## config.mk

```make
export PLATFORM = asap7
export DESIGN_NAME = keypad_matrix_scan
export DESIGN_NICKNAME = d
export VERILOG_FILES = /design/src/rtl/keypad_matrix_scan.sv
export SDC_FILE = /design/constraint.sdc
export NUM_CORES = 1
export LEC_CHECK = 0
export ABC_AREA = 1
export BUFFER_PORTS_ARGS = -buffer_cell BUFx4_ASAP7_75t_R
export CAP_MARGIN = 10
export CORE_MARGIN = 1
export CORE_UTILIZATION = 55
export CORNER = BC
export DETAILED_ROUTE_END_ITERATION = 6
export PLACE_DENSITY = 0.76
export SYNTH_ARGS = -nofsm -noshare
export SYNTH_HDL_FRONTEND = slang
export SYNTH_SLANG_ARGS = --single-unit
export TNS_END_PERCENT = 10
```

## constraint.sdc

```tcl
# times in ps, capacitances in fF
create_clock -name clk -period 380 [get_ports clk]
set_input_delay 114 -clock clk [delete_from_list [all_inputs] [get_ports clk]]
set_output_delay 114 -clock clk [all_outputs]
set_load 2 [all_outputs]
```

## src/rtl/keypad_matrix_scan.sv

```systemverilog
// -----------------------------------------------------------------------------
// keypad_matrix_scan
//   Row/column keypad scanner. Walks a one-cold strobe across the columns,
//   samples the active-low rows through a 2-flop synchroniser, debounces both
//   press and release, and reports a compact scan code
//   (row_index*COLS + col_index). Two or more rows low in the strobed column
//   is reported as multi_err instead of being decoded.
//
//   Optional auto-repeat: define KEYPAD_REPEAT_EN to re-pulse key_flag after
//   REPEAT_DELAY cycles of hold, then every REPEAT_RATE cycles.
//
// Ports
//   clk       in   system clock
//   rst_n     in   asynchronous active-low reset
//   scan_en   in   scanning enable; low parks the scanner (all columns high)
//   row       in   [ROWS]  keypad rows, active-low, pulled up
//   col       out  [COLS]  column strobes, one-cold while scanning
//   key_flag  out  one-cycle press pulse, key_code valid in the same cycle
//   rel_flag  out  one-cycle release pulse for the held key
//   key_code  out  scan code, holds until the next press
//   key_held  out  high from key_flag until rel_flag
//   multi_err out  one-cycle pulse when >1 row is low in the strobed column
// -----------------------------------------------------------------------------
module keypad_matrix_scan #(
    parameter int ROWS          = 4,
    parameter int COLS          = 3,
    parameter int DEBOUNCE_MAX  = 999_999,
    parameter int SETTLE_CYCLES = 4,
    parameter int REPEAT_DELAY  = 24_999_999,
    parameter int REPEAT_RATE   = 4_999_999
) (
    input  logic                            clk,
    input  logic                            rst_n,
    input  logic                            scan_en,
    input  logic [ROWS-1:0]                 row,
    output logic [COLS-1:0]                 col,
    output logic                            key_flag,
    output logic                            rel_flag,
    output logic [$clog2(ROWS*COLS)-1:0]    key_code,
    output logic                            key_held,
    output logic                            multi_err
);

    localparam int KEY_W   = $clog2(ROWS*COLS);
    localparam int CIDX_W  = $clog2(COLS);
    localparam int RIDX_W  = $clog2(ROWS);
    localparam int CNT_MAX = (DEBOUNCE_MAX > SETTLE_CYCLES) ? DEBOUNCE_MAX : SETTLE_CYCLES;
    localparam int CNT_W   = $clog2(CNT_MAX + 1);

    if (ROWS < 2 || ROWS > 8 || COLS < 2 || COLS > 8 || SETTLE_CYCLES < 1 ||
        DEBOUNCE_MAX < 1 || REPEAT_DELAY < 1 || REPEAT_RATE < 1) begin : g_bad_cfg
        $error("keypad_matrix_scan: parameter out of range");
    end

    typedef enum logic [2:0] {SETTLE, SAMPLE, FILT0, HELD, FILT1} state_t;
    state_t state, state_nxt;

    logic [ROWS-1:0]   row_s1, rs, rl;
    logic              active;          // low while parked by scan_en
    logic [CIDX_W-1:0] col_idx;
    logic [CNT_W-1:0]  cnt;
    logic [KEY_W-1:0]  code_q, code_new;
    logic              held_q;
    logic [RIDX_W-1:0] row_idx;
    logic              rs_idle, rs_one, st_done, db_done, rotate, press, rpt_fire;

    // ---------------- row decode ----------------
    assign rl      = ~rs;
    assign rs_idle = (rl == '0);
    assign rs_one  = !rs_idle && ((rl & (rl - ROWS'(1))) == '0);
    assign st_done = (cnt == CNT_W'(SETTLE_CYCLES - 1));
    assign db_done = (cnt == CNT_W'(DEBOUNCE_MAX));

    always_comb begin
        row_idx = '0;
        for (int r = 0; r < ROWS; r++)
            if (!rs[r]) row_idx = RIDX_W'(r);
    end

    assign code_new = KEY_W'(row_idx) * KEY_W'(COLS) + KEY_W'(col_idx);

    // Advance to the next column whenever a sample or a debounce window
    // ends with all rows idle.
    assign rotate = rs_idle && ((state == SAMPLE) ||
                                ((state == FILT0 || state == FILT1) && db_done));

    // ---------------- FSM: state register ----------------
    always_ff @(posedge clk or negedge rst_n) begin
        if (!rst_n) state <= SETTLE;
        else        state <= state_nxt;
    end

    // ---------------- FSM: next state ----------------
    always_comb begin
        state_nxt = state;
        case (state)
            SETTLE:  if (st_done) state_nxt = SAMPLE;
            SAMPLE:  state_nxt = rs_idle ? SETTLE : FILT0;
            FILT0:   if (db_done) state_nxt = rs_idle ? SETTLE : HELD;
            HELD:    if (rs_idle) state_nxt = FILT1;
            FILT1:   if (db_done) state_nxt = rs_idle ? SETTLE : HELD;
            default: state_nxt = SETTLE;
        endcase
        if (!scan_en || !active) state_nxt = SETTLE;
    end

    // ---------------- FSM: outputs ----------------
    // Flags are gated by scan_en so a window ending in the same cycle
    // scan_en drops is abandoned silently.
    always_comb begin
        press     = 1'b0;
        multi_err = 1'b0;
        rel_flag  = 1'b0;
        if (scan_en && active) begin
            case (state)
                FILT0: if (db_done && !rs_idle) begin
                           if (rs_one) press     = 1'b1;
                           else        multi_err = 1'b1;
                       end
                FILT1: if (db_done && rs_idle && held_q) rel_flag = 1'b1;
                default: ;
            endcase
        end
        key_flag = press | rpt_fire;
        key_code = press ? code_new : code_q;
        key_held = held_q | press;
        col      = active ? ~(COLS'(1) << col_idx) : '1;
    end

    // ---------------- datapath registers ----------------
    always_ff @(posedge clk or negedge rst_n) begin
        if (!rst_n) begin
            row_s1 <= '1;
            rs     <= '1;
        end else begin
            row_s1 <= row;
            rs     <= row_s1;
        end
    end

    always_ff @(posedge clk or negedge rst_n) begin
        if (!rst_n) begin
            active  <= 1'b1;
            col_idx <= '0;
            cnt     <= '0;
            code_q  <= '0;
            held_q  <= 1'b0;
        end else if (!scan_en) begin
            active  <= 1'b0;
            col_idx <= '0;
            cnt     <= '0;
            held_q  <= 1'b0;
        end else begin
            active <= 1'b1;
            // Counter restarts on every state entry; HELD has no use for it.
            cnt <= (state_nxt != state || state == HELD || !active) ? '0 : cnt + 1'b1;
            if (rotate && active)
                col_idx <= (col_idx == CIDX_W'(COLS - 1)) ? '0 : col_idx + 1'b1;
            if (press) begin
                code_q <= code_new;
                held_q <= 1'b1;
            end
            if (rel_flag) held_q <= 1'b0;
        end
    end

`ifdef KEYPAD_REPEAT_EN
    localparam int RPT_MAX = (REPEAT_DELAY > REPEAT_RATE) ? REPEAT_DELAY : REPEAT_RATE;
    localparam int RPT_W   = $clog2(RPT_MAX + 1);

    logic [RPT_W-1:0] rpt_cnt;
    logic             rpt_rate;     // first repeat done, now at REPEAT_RATE

    // held_q is clear after a multi_err entry, which suppresses repeats.
    assign rpt_fire = scan_en && active && (state == HELD) && held_q &&
                      (rpt_cnt == (rpt_rate ? RPT_W'(REPEAT_RATE) : RPT_W'(REPEAT_DELAY)));

    // Counts from the key_flag cycle (value 0) for as long as HELD lasts.
    always_ff @(posedge clk or negedge rst_n) begin
        if (!rst_n) begin
            rpt_cnt  <= '0;
            rpt_rate <= 1'b0;
        end else if (scan_en && state_nxt == HELD && (state == HELD || press)) begin
            if (rpt_fire) begin
                rpt_cnt  <= RPT_W'(1);
                rpt_rate <= 1'b1;
            end else begin
                rpt_cnt  <= rpt_cnt + 1'b1;
            end
        end else begin
            rpt_cnt  <= '0;
            rpt_rate <= 1'b0;
        end
    end
`else
    assign rpt_fire = 1'b0;
`endif

endmodule

```

# Word-level counts from Yosys, hierarchy flattened

Index checks and enable logic that the tools add are counted.

Logic and storage cells: 80
Register bits: 39
Input port bits: 7
Output and inout port bits: 11

$add $sub $neg: 4
Bitwise logic cells: 4
$mul: 1
Muxes and demuxes: 32
Equality and inequality tests: 10
Reduce and logical (&&, ||, !) cells: 20
Shift operators: 1

Operator list:

| kind                  | number |
|---|---|
| $mux 20               | 2 |
| $add 20x1->20 const B | 1 |
| $eq 20x2->1 const B   | 1 |
| $eq 20x20->1 const B  | 1 |
| $mux 1                | 16 |
| $mux 3                | 5 |
| $mux 2                | 7 |
| $pmux 3 s4            | 1 |
| $logic_and 1x1->1     | 8 |
| $logic_not 4->1       | 2 |
| $eq 3x2->1 const B    | 2 |
| $logic_or 1x1->1      | 5 |
| $add 4x2->4           | 1 |
| $and 4x4->4           | 1 |
| $mul 2x2->4 const B   | 1 |
| $mux 4                | 1 |
| $not 4->4             | 1 |
| $sub 4x1->4 const B   | 1 |
| $eq 3x1->1 const B    | 1 |
| $eq 3x3->1 const B    | 1 |
| $logic_not 1->1       | 3 |
| $logic_not 3->1       | 1 |
| $ne 3x1->1 const B    | 1 |
| $ne 3x3->1            | 1 |
| other kinds (7)       | 7 |

# Logic depth before layout (Yosys ltp)

Gate-level depths: netlist (run 1).

Depth in word-level cells: 12
Depth in mapped cells: 13
Mapped depth without buffers: 11

# Worst setup path before layout (run 1)

Ideal clock, no wire load.

Path kind: input to output
Start point: in scan_en
End point: out key_code[1]
Arrival: 278.8 ps
Data required time: 266.0 ps
Cell stages on the path: 9
Path buffers: 2
Slack: -12.8 ps
Cells stage by stage: BUFx2 -> INVx2 -> NOR2x1 -> AND2x2 -> INVx1 -> OR3x1 -> BUFx2 -> NAND2x1 -> OA21x2

Word-level cells in the longest chain between the ends: 3

RTL lines:

| item              | RTL line | source |
|---|---|---|
| from (decl)       | 34       | `input logic scan_en,` |
| $logic_and 1x1->1 | 114      | `if (scan_en && active) begin` |
| $mux 1            | 114      |  |
| $mux 4            | 125      | `key_code = press ? code_new : code_q;` |
| to (decl)         | 39       | `output logic [$clog2(ROWS*COLS)-1:0] key_code,` |

No other way between the ends.

# Worst setup path after layout (run 1)

Start point: reg cnt[0]
End point: out key_code[0]

Word-level cells in the longest chain between the ends: 6

RTL lines:

| item                   | RTL line | source |
|---|---|---|
| from (decl)            | 61       | `logic [CNT_W-1:0] cnt;` |
| from (signal assigned) | 156      | `cnt <= (state_nxt != state \|\| state == HELD \|\| !active) ? '0 : cnt + 1'b1;` |
| $eq 20x20->1           | 72       | `assign db_done = (cnt == CNT_W'(DEBOUNCE_MAX));` |
| $logic_and 1x1->1      | 116      | `FILT0: if (db_done && !rs_idle) begin` |
| $mux 1                 | 116      |  |
| $mux 1                 | 115      | `case (state)` |
| $mux 1                 | 114      |  |
| $mux 4                 | 125      |  |

No other way between the ends.

==> flow_summary.toml, run 1 <==
[outcome]
outcome = "finished clean"

[cells_and_area]
fin_util_pct = 66.82
ff_latch_area_um2 = 14.78
multiInputGateArea_um2 = 20.09
fillers = 372
final_common_cell = "NOR2x1"
area_growth_pct = 18.15
nets = 366
diodes = 0
stdcell_area_um2 = 44.43
layout-drive-gt1-share_pct = 22.78
most-common-layout-cells = "NOR2x1, INVx1, DFFASRHQNx1, TIEHIx1, NAND2x1"

[synth]
ys_seq_elements = 39
synth_cell_type_count = 30
syn_area_um2 = 37.60
synthCells = 286
synth.avg_cell_area_um2 = 0.1315
synth_warnings = 1
ys_seq_area_share_pct = 39.32

[sta]
final_hold_viol_count = 0
setup_viol = 0
hold_ws_ps = 31.35
max_freq_mhz = 2694
finalCriticalPeriod_ps = 371.2
relSlewSlack_pct = 69.68
setup_tns_ps = 0
slew_viol_final = 0
fin_crit_sh_pct = 97.69
skew_ps = 4.505
worstMarginPinSlew_ps = 97.03

[setup_path]
cp_data_arrival_time_ps = 257
cp.required_ps = 266
crit_chain = "NOR2x2, NAND3x2, INVx4, NAND2x2, NOR2x2, AND3x1, AND2x2, NOR2x1, AO21x1, BUFx4"
cp-end-kind = "output pin"
max_stage_delay_ps = 55
cp.buffers_inverters = 2
cp_max_fo = 5
cp_common_cell = "NOR2x2"
crit_slowest_cell = "DFFASRHQNx1"
critical_path.top_delay_family = "simple AND/OR/NAND/NOR gates"
path_class = "reg2out"
worst_setup_path_start_kind = "flip-flop"

[floorplan]
die_x_um = 10.27
core_um2 = 66.48
die_h_um = 10.27
initial_utilization_pct = 56.56
core.rowCount = 30
fp.dieArea_um2 = 105.4
pin_count = 18

[clock_network]
clock-sinks = 39
h-tree-depth = 2
clk_latency_ps = 41
cts-buffers-inserted = 5
clk_path_buf_depth = 2
cts_root_buffer = "BUFx2"
cts_hold_buf = 0
tritoncts = "done"
clk_pin_slew_ps = 29

[route]
wl_um = 620
wire_per_inst_um = 1.476
via_count = 2609
viasPerCell = 6.212
drc_errors = 0
wl_m4_um = 50
ant_nets = 0
drtIter0Drc = 35
wl_m3_um = 314
drt-m2-wl_um = 243
drt_pass1_iterations = 2

[power]
p_per_area_nw_per_um2 = 4724
p_total_w = 0.0002098
max-vdd-ir-drop_v = 0.001680
p_leak_nw = 23.68

[placed_design]
gp_congestion = 0.5786
dp_hpwl_um = 474.3
placed_cell_area_um2 = 42.50
port-buffer-count = 17

[grt]
grt_max_degree = 40
grt_pass1_wl_um = 1023
grt-ovfl-total = 0
groute.usage.overall_pct = 7.230
grt_pass1_vias = 2328

[run]
maxCapViolCount = 0

[hold_path]
hp-class = "reg2reg"
flip-flops by register name (all words and copies together) (netlist names):
signal / count
col_idx: 2
held_q: 1
row_s1: 4
active: 1
state: 3
rs: 4
code_q: 4
cnt: 20
power by group:
group / switching, W / internal, W
logic: 0.0000193 / 0.0000101
clock network: 0.0000563 / 0.0000227
registers: 0.00000213 / 0.0000993
total: 0.0000777 / 0.000132
metal layers:
metal | share of wire [%] | global-route usage [%]
M2 | 39 | 16.90
M3 | 51 | 14.85
M4 | 8.1 | 1.722
M5 | 1.9 | 1.674
M6 | 0 | 0
M7 | 0 | 0
through the flow:
stage	setup slack (ps)	instances
2_1_floorplan	4.131	324
3_3_place_gp	14.95	397
3_5_place_dp	14.21	397
4_1_cts	1.423	407
5_1_grt	-0.3848	420
6_report	8.765	420
Yosys cell counts:
| library cell | number | area share (%) |
|---|---|---|
| AO221x1 | 1 | 0.39 |
| AND3x1 | 10 | 2.3 |
| NOR2x1 | 43 | 10 |
| AND2x2 | 12 | 2.8 |
| NAND3x2 | 2 | 1.6 |
| OA21x2 | 9 | 2.4 |
| NOR3x2 | 1 | 0.78 |
| NOR2x2 | 3 | 1.2 |
| INVx1 | 41 | 4.8 |
| BUFx6f | 2 | 0.78 |
| AND4x1 | 4 | 1.1 |
| XOR2x2 | 3 | 1.3 |
| OR2x2 | 1 | 0.23 |
| DFFASRHQNx1 | 39 | 39 |
| NAND2x2 | 2 | 0.78 |
| BUFx2 | 6 | 1.2 |
| BUFx3 | 1 | 0.23 |
| NOR3x1 | 3 | 1.3 |
| NAND2x1 | 35 | 8.1 |
| AOI21x1 | 11 | 3.4 |
| AOI211x1 | 1 | 0.47 |
| OR3x1 | 2 | 0.47 |
| TIEHIx1 | 1 | 0.12 |
| INVx2 | 1 | 0.16 |
| OR4x1 | 4 | 1.1 |
| AO21x1 | 22 | 5.1 |
| AND5x1 | 1 | 0.31 |
| INVx4 | 1 | 0.23 |
| NAND3x1 | 6 | 2.6 |
| OAI21x1 | 18 | 5.6 |
final timing paths:
kind / startpoint / end / slack [ps] / cells past startpoint
hold reg to reg: row_s1[1] / rs[1] / 31 / 1
max in group asynchronous: rst_n / row_s1[0] / 250 / 1
setup / recovery: cnt[0] / key_code[0] / 9 / 10
hold / removal: row_s1[1] / rs[1] / 31 / 1
min in group asynchronous: rst_n / state[1] / 81 / 1
setup reg to reg: rs[3] / cnt[16] / 104 / 13
worst register-to-register path: cells and delay by family (launching register included):
family	cells	stage delay (ps)
flops	1	51
compound gates	3	63
buf+inv	5	87
simple gates	5	71
area by class of cell:
type | count | area share, %
flip-flops and latches | 39 | 33.28
multi-input cells | 194 | 45.22
clock inverters | 3 | 0.5251
well taps | 60 | 3.938
repair buffers | 37 | 7.975
clock buffers | 5 | 0.8205
tie cells | 39 | 3.840
inverters | 43 | 4.398
logic make-up after synthesis:
kind of cell           after synthesis  share of synthesized area, %
flip-flops                          39                         39.32
XOR/XNOR                             3                         1.280
buffers and inverters               52                         7.328
AND/OR/NAND/NOR                    129                         34.55
other                                1                        0.1163
AO/OA/AOI/OAI                       62                         17.41
what timing repair did:
action / 4_1_cts / 5_1_grt
pin swaps: 2 / 1
resized for setup: 0 / 1
endpoints found under the setup margin: 3 / 5
gates cloned: 0 / 0
setup buffers: 2 / 13
No activity file was read; power rests on OpenSTA's default activity.
==> run 2, diff against run 1 <==
--- a/config.mk
+++ b/config.mk
@@ -12,6 +12,7 @@
 export CORE_UTILIZATION = 55
 export CORNER = BC
 export DETAILED_ROUTE_END_ITERATION = 6
+export GPL_TIMING_DRIVEN = 0
 export PLACE_DENSITY = 0.76
 export SYNTH_ARGS = -nofsm -noshare
 export SYNTH_HDL_FRONTEND = slang
==> flow_summary.toml, run 2 (same netlist as run 1, synthesis figures left out) <==
[route]
ant_nets = 0
drtIter0Drc = 49
drt_pass1_iterations = 3
drt-m2-wl_um = 239
via_count = 2586
wl_um = 612
viasPerCell = 6.028
wl_m4_um = 42
drc_errors = 0
wire_per_inst_um = 1.427
wl_m3_um = 316

[clock_network]
cts_hold_buf = 0
cts_root_buffer = "BUFx2"
h-tree-depth = 2
clk_path_buf_depth = 2
clk_latency_ps = 40
clk_pin_slew_ps = 28
cts-buffers-inserted = 5
tritoncts = "done"
clock-sinks = 39

[power]
p_leak_nw = 25.04
max-vdd-ir-drop_v = 0.001614
p_per_area_nw_per_um2 = 4981

[grt]
grt_pass1_vias = 2342
groute.usage.overall_pct = 7.147
grt-ovfl-total = 0
grt_max_degree = 40
grt_pass1_wl_um = 1018

[placed_design]
gp_congestion = 0.5358
dp_hpwl_um = 458.5
port-buffer-count = 17
dp_slack_ps = -43.79
placed_cell_area_um2 = 42.84

[sta]
max_freq_mhz = 2671
setup_viol = 0
skew_ps = 3.868
worstMarginPinSlew_ps = 82.89
relSlewSlack_pct = 74.10
finalCriticalPeriod_ps = 374.4
hold_ws_ps = 31.56
rsz0062_at_grt = "yes"
final_hold_viol_count = 0
fin_crit_sh_pct = 98.53
slew_viol_final = 0
fin_ws_ps = 5.576

[cells_and_area]
layout-drive-gt1-share_pct = 24.66
area_growth_pct = 21.33
fin_util_pct = 68.62
stdcell_area_um2 = 45.62
final_common_cell = "NOR2x1"
diodes = 0
most-common-layout-cells = "NOR2x1, INVx1, DFFASRHQNx1, TIEHIx1, NAND2x1"
regMostFlops = "cnt"
largest_reg_flops = 20
nets = 375

[hold_path]
hp-class = "reg2reg"

[setup_path]
worst_setup_path_start_kind = "primary input"
cp_max_fo = 10
cp.required_ps = 266
cp-end-kind = "output pin"
cp_data_arrival_time_ps = 260
path_class = "in2out"

[floorplan]
die_x_um = 10.27
pin_count = 18
initial_utilization_pct = 56.56
core.rowCount = 30
core_um2 = 66.48
die_h_um = 10.27
fp.dieArea_um2 = 105.4

[run]
maxCapViolCount = 0

[outcome]
outcome = "finished clean"
==> run 2: final timing paths <==
| kind | from | to | slack [ps] | cells past startpoint |
|---|---|---|---|---|
| worst max-delay path | scan_en | key_code[2] | 6 | 10 |
| worst min-delay path | row_s1[1] | rs[1] | 32 | 1 |
| worst max register to register | cnt[16] | cnt[15] | 130 | 12 |
| worst min register to register | row_s1[1] | rs[1] | 32 | 1 |
| max in group asynchronous | rst_n | rs[3] | 251 | 1 |
| min in group asynchronous | rst_n | cnt[13] | 82 | 1 |
==> run 2: worst max-delay path, cell delays in order <==
cell and delay, ps:
BUFx4f 17, INVx6 9, NOR2x2 8, AND2x2 17, INVx1 6, OR3x1 22
BUFx6f 17, NAND2x1 11, OA21x2 17, BUFx4 18
==> run 2: report_power, final <==
| group | switching [W] | leakage [nW] | internal [W] | total, W |
|---|---|---|---|---|
| Sequential | 0.00000149 | 4.18 | 0.0000993 | 0.000101 |
| Clock | 0.0000552 | 0.576 | 0.0000396 | 0.0000948 |
| Combinational | 0.0000203 | 20.3 | 0.0000112 | 0.0000316 |
==> run 2: cell type report <==
cell class / instances / area (um2)
fill: 363 / 20.86
multi-input combinational: 194 / 20.19
sequential: 39 / 14.78
timing repair buffer: 38 / 3.587
inverter: 43 / 1.997
tap: 60 / 1.750
tie: 39 / 1.706
buffer: 8 / 0.8311
clock buffer: 6 / 0.5978
clock inverter: 2 / 0.1750
==> run 2: routing by layer <==
layer  vias up  track usage (%)  share of wire, %
M7           -                0                 0
M3         108            14.30                52
M1        1035                -                 -
M6           0                0                 0
M5           0            1.791               2.3
M2        1426            17.18                39
M4          17            1.534               6.9
==> run 2: what timing repair did <==
action                                  CTS  global route
resized for setup                         5             3
endpoints found under the setup margin    7             3
pin swaps                                 0             7
setup buffers                             2            19
==> run 2: metrics by stage <==
stage	power (W)	cells	setup TNS [ps]
after floorplan	0.0001252	324	0
after global placement	0.0001326	401	-192.9
after detailed placement	0.0001329	401	-193.4
after CTS	0.0002269	410	0
after global routing	0.0002347	429	-0.6370
final	0.0002272	429	0
==> run 3, diff against run 2 <==
--- a/config.mk
+++ b/config.mk
@@ -9,11 +9,11 @@
 export BUFFER_PORTS_ARGS = -buffer_cell BUFx4_ASAP7_75t_R
 export CAP_MARGIN = 10
 export CORE_MARGIN = 1
-export CORE_UTILIZATION = 55
+export CORE_UTILIZATION = 56
 export CORNER = BC
 export DETAILED_ROUTE_END_ITERATION = 6
 export GPL_TIMING_DRIVEN = 0
-export PLACE_DENSITY = 0.76
+export PLACE_DENSITY = 0.74
 export SYNTH_ARGS = -nofsm -noshare
 export SYNTH_HDL_FRONTEND = slang
 export SYNTH_SLANG_ARGS = --single-unit
==> constraint.sdc (replaced) <==
# times in ps, capacitances in fF
create_clock -name clk -period 460 [get_ports clk]
set_input_delay 138 -clock clk [delete_from_list [all_inputs] [get_ports clk]]
set_output_delay 138 -clock clk [all_outputs]
set_load 2 [all_outputs]
==> flow_summary.toml, run 3 (same netlist as run 1, synthesis figures left out) <==
[setup_path]
critPathLaunch = "scan_en"
r2r_slack_ps = 208
cp_common_cell = "BUFx4"
cp_data_arrival_time_ps = 309
rr_worst_depth = 9
worst_setup_path_start_kind = "primary input"
crit_slowest_cell = "BUFx2"
worstReg2RegStart = "cnt[0]"
max_stage_delay_ps = 25
crit_chain = "BUFx4, INVx3, NOR2x2, AND2x2, INVx1, OR3x1, BUFx2, NAND2x1, OA21x2, BUFx4"
cp.required_ps = 322
endpoint = "key_code[1]"
cp_max_fo = 10
cp-end-kind = "output pin"
path_class = "in2out"
rr_endpoint = "cnt[16]"

[cells_and_area]
regMostFlops = "cnt"
final_common_cell = "NOR2x1"
most-common-layout-cells = "NOR2x1, INVx1, DFFASRHQNx1, TIEHIx1, NAND2x1"
layout-drive-gt1-share_pct = 20.06
area_growth_pct = 15.63
diodes = 0
fillers = 399
largest_reg_flops = 20
nets = 355

[floorplan]
initial_utilization_pct = 56.93
pin_count = 18
fp.dieArea_um2 = 103.9
core.rowCount = 30
core_um2 = 66.05
die_x_um = 10.19
die_h_um = 10.19

[clock_network]
tritoncts = "done"
h-tree-depth = 2
clk_pin_slew_ps = 30
clock-sinks = 39
cts_hold_buf = 0
clk_path_buf_depth = 2
cts-buffers-inserted = 5
clk_latency_ps = 42
cts_root_buffer = "BUFx2"

[route]
drtIter0Drc = 38
wl_um = 611
viasPerCell = 6.181
drt_pass1_iterations = 2
wire_per_inst_um = 1.494
ant_nets = 0
drc_errors = 0
via_count = 2528

[grt]
groute.usage.overall_pct = 7.899
grt_max_degree = 40
grt_pass1_wl_um = 1029
grt-ovfl-total = 0
grt_pass1_vias = 2366

[outcome]
outcome = "finished clean"

[power]
max-vdd-ir-drop_v = 0.001406
p_total_w = 0.0001757
p_leak_nw = 22.00
p_per_area_nw_per_um2 = 4041

[sta]
final_hold_viol_count = 0
max_freq_mhz = 2238
fin_ws_ps = 13.15
finalCriticalPeriod_ps = 446.9
rsz0062_at_grt = "no"
worstMarginPinSlew_ps = 97.61
fin_crit_sh_pct = 97.14
setup_tns_ps = 0
relSlewSlack_pct = 69.50
setup_viol = 0
slew_viol_final = 0
skew_ps = 4.668

[placed_design]
dp_slack_ps = -34.76
gp_congestion = 0.5641
port-buffer-count = 17
dp_hpwl_um = 470.4

[hold_path]
whs_path_depth = 1
hp-class = "reg2reg"

[run]
maxCapViolCount = 0
## run 3: cell types whose count changed in the layout (fill, tap and decap cells not counted), sizes merged
cell,before,now
INV,45,46
BUF,52,31
## run 3: area by class of cell
cell class	count	area (um2)	area share, %
multi-input combinational	194	20.08	46.18
clock inverter	3	0.2770	0.6372
sequential	39	14.78	34.00
tap	60	1.750	4.024
tie	39	1.706	3.924
clock buffer	5	0.3645	0.8384
inverter	43	1.954	4.494
buffer	8	0.7436	1.710
timing repair buffer	18	1.823	4.192
## run 3: metrics by stage
step,std cells,hold slack (ps),area [um2],utilization (%)
4_1_cts,408,31.67,43.39,65.70
6_report,409,31.56,43.48,65.83
2_1_floorplan,324,30.83,39.26,-
5_1_grt,409,32.15,43.48,65.83
3_5_place_dp,401,31.26,42.75,64.72
3_3_place_gp,401,30.92,42.75,64.72
## run 3: power breakdown
part	internal [W]	switching (W)
Clock	0.0000200	0.0000484
Combinational	0.00000768	0.0000159
Sequential	0.0000820	0.00000158
## run 3: timing repair
action / in CTS / in global routing
pin swaps: 0 / 0
resized for setup: 2 / 0
endpoints found under the setup margin: 5 / 2
setup buffers: 0 / 1
## run 3: metal layers
metal / routed length, um / global-route usage (%) / vias to the layer above
M7: 0 / 0 / -
M6: 0 / 0 / 0
M5: 16 / 2.057 / 0
M4: 49 / 2.339 / 20
M3: 297 / 15.51 / 111
M2: 248 / 18.76 / 1403
M1: - / - / 994
## run 3: worst max-delay path, delay by kind of cell
family                 cells  cell delay, ps
buffers and inverters      5              87
and+or+nand+nor            4              63
AOI/OAI and AO/OA          1              17
## run 3: how the worst min path moves through the flow
stage                   start     to  slack, ps
floorplan           row_s1[0]  rs[0]         31
global placement    row_s1[2]  rs[2]         31
detailed placement  row_s1[0]  rs[0]         31
CTS                 row_s1[0]  rs[0]         32
global route        row_s1[0]  rs[0]         32
finish              row_s1[0]  rs[0]         32
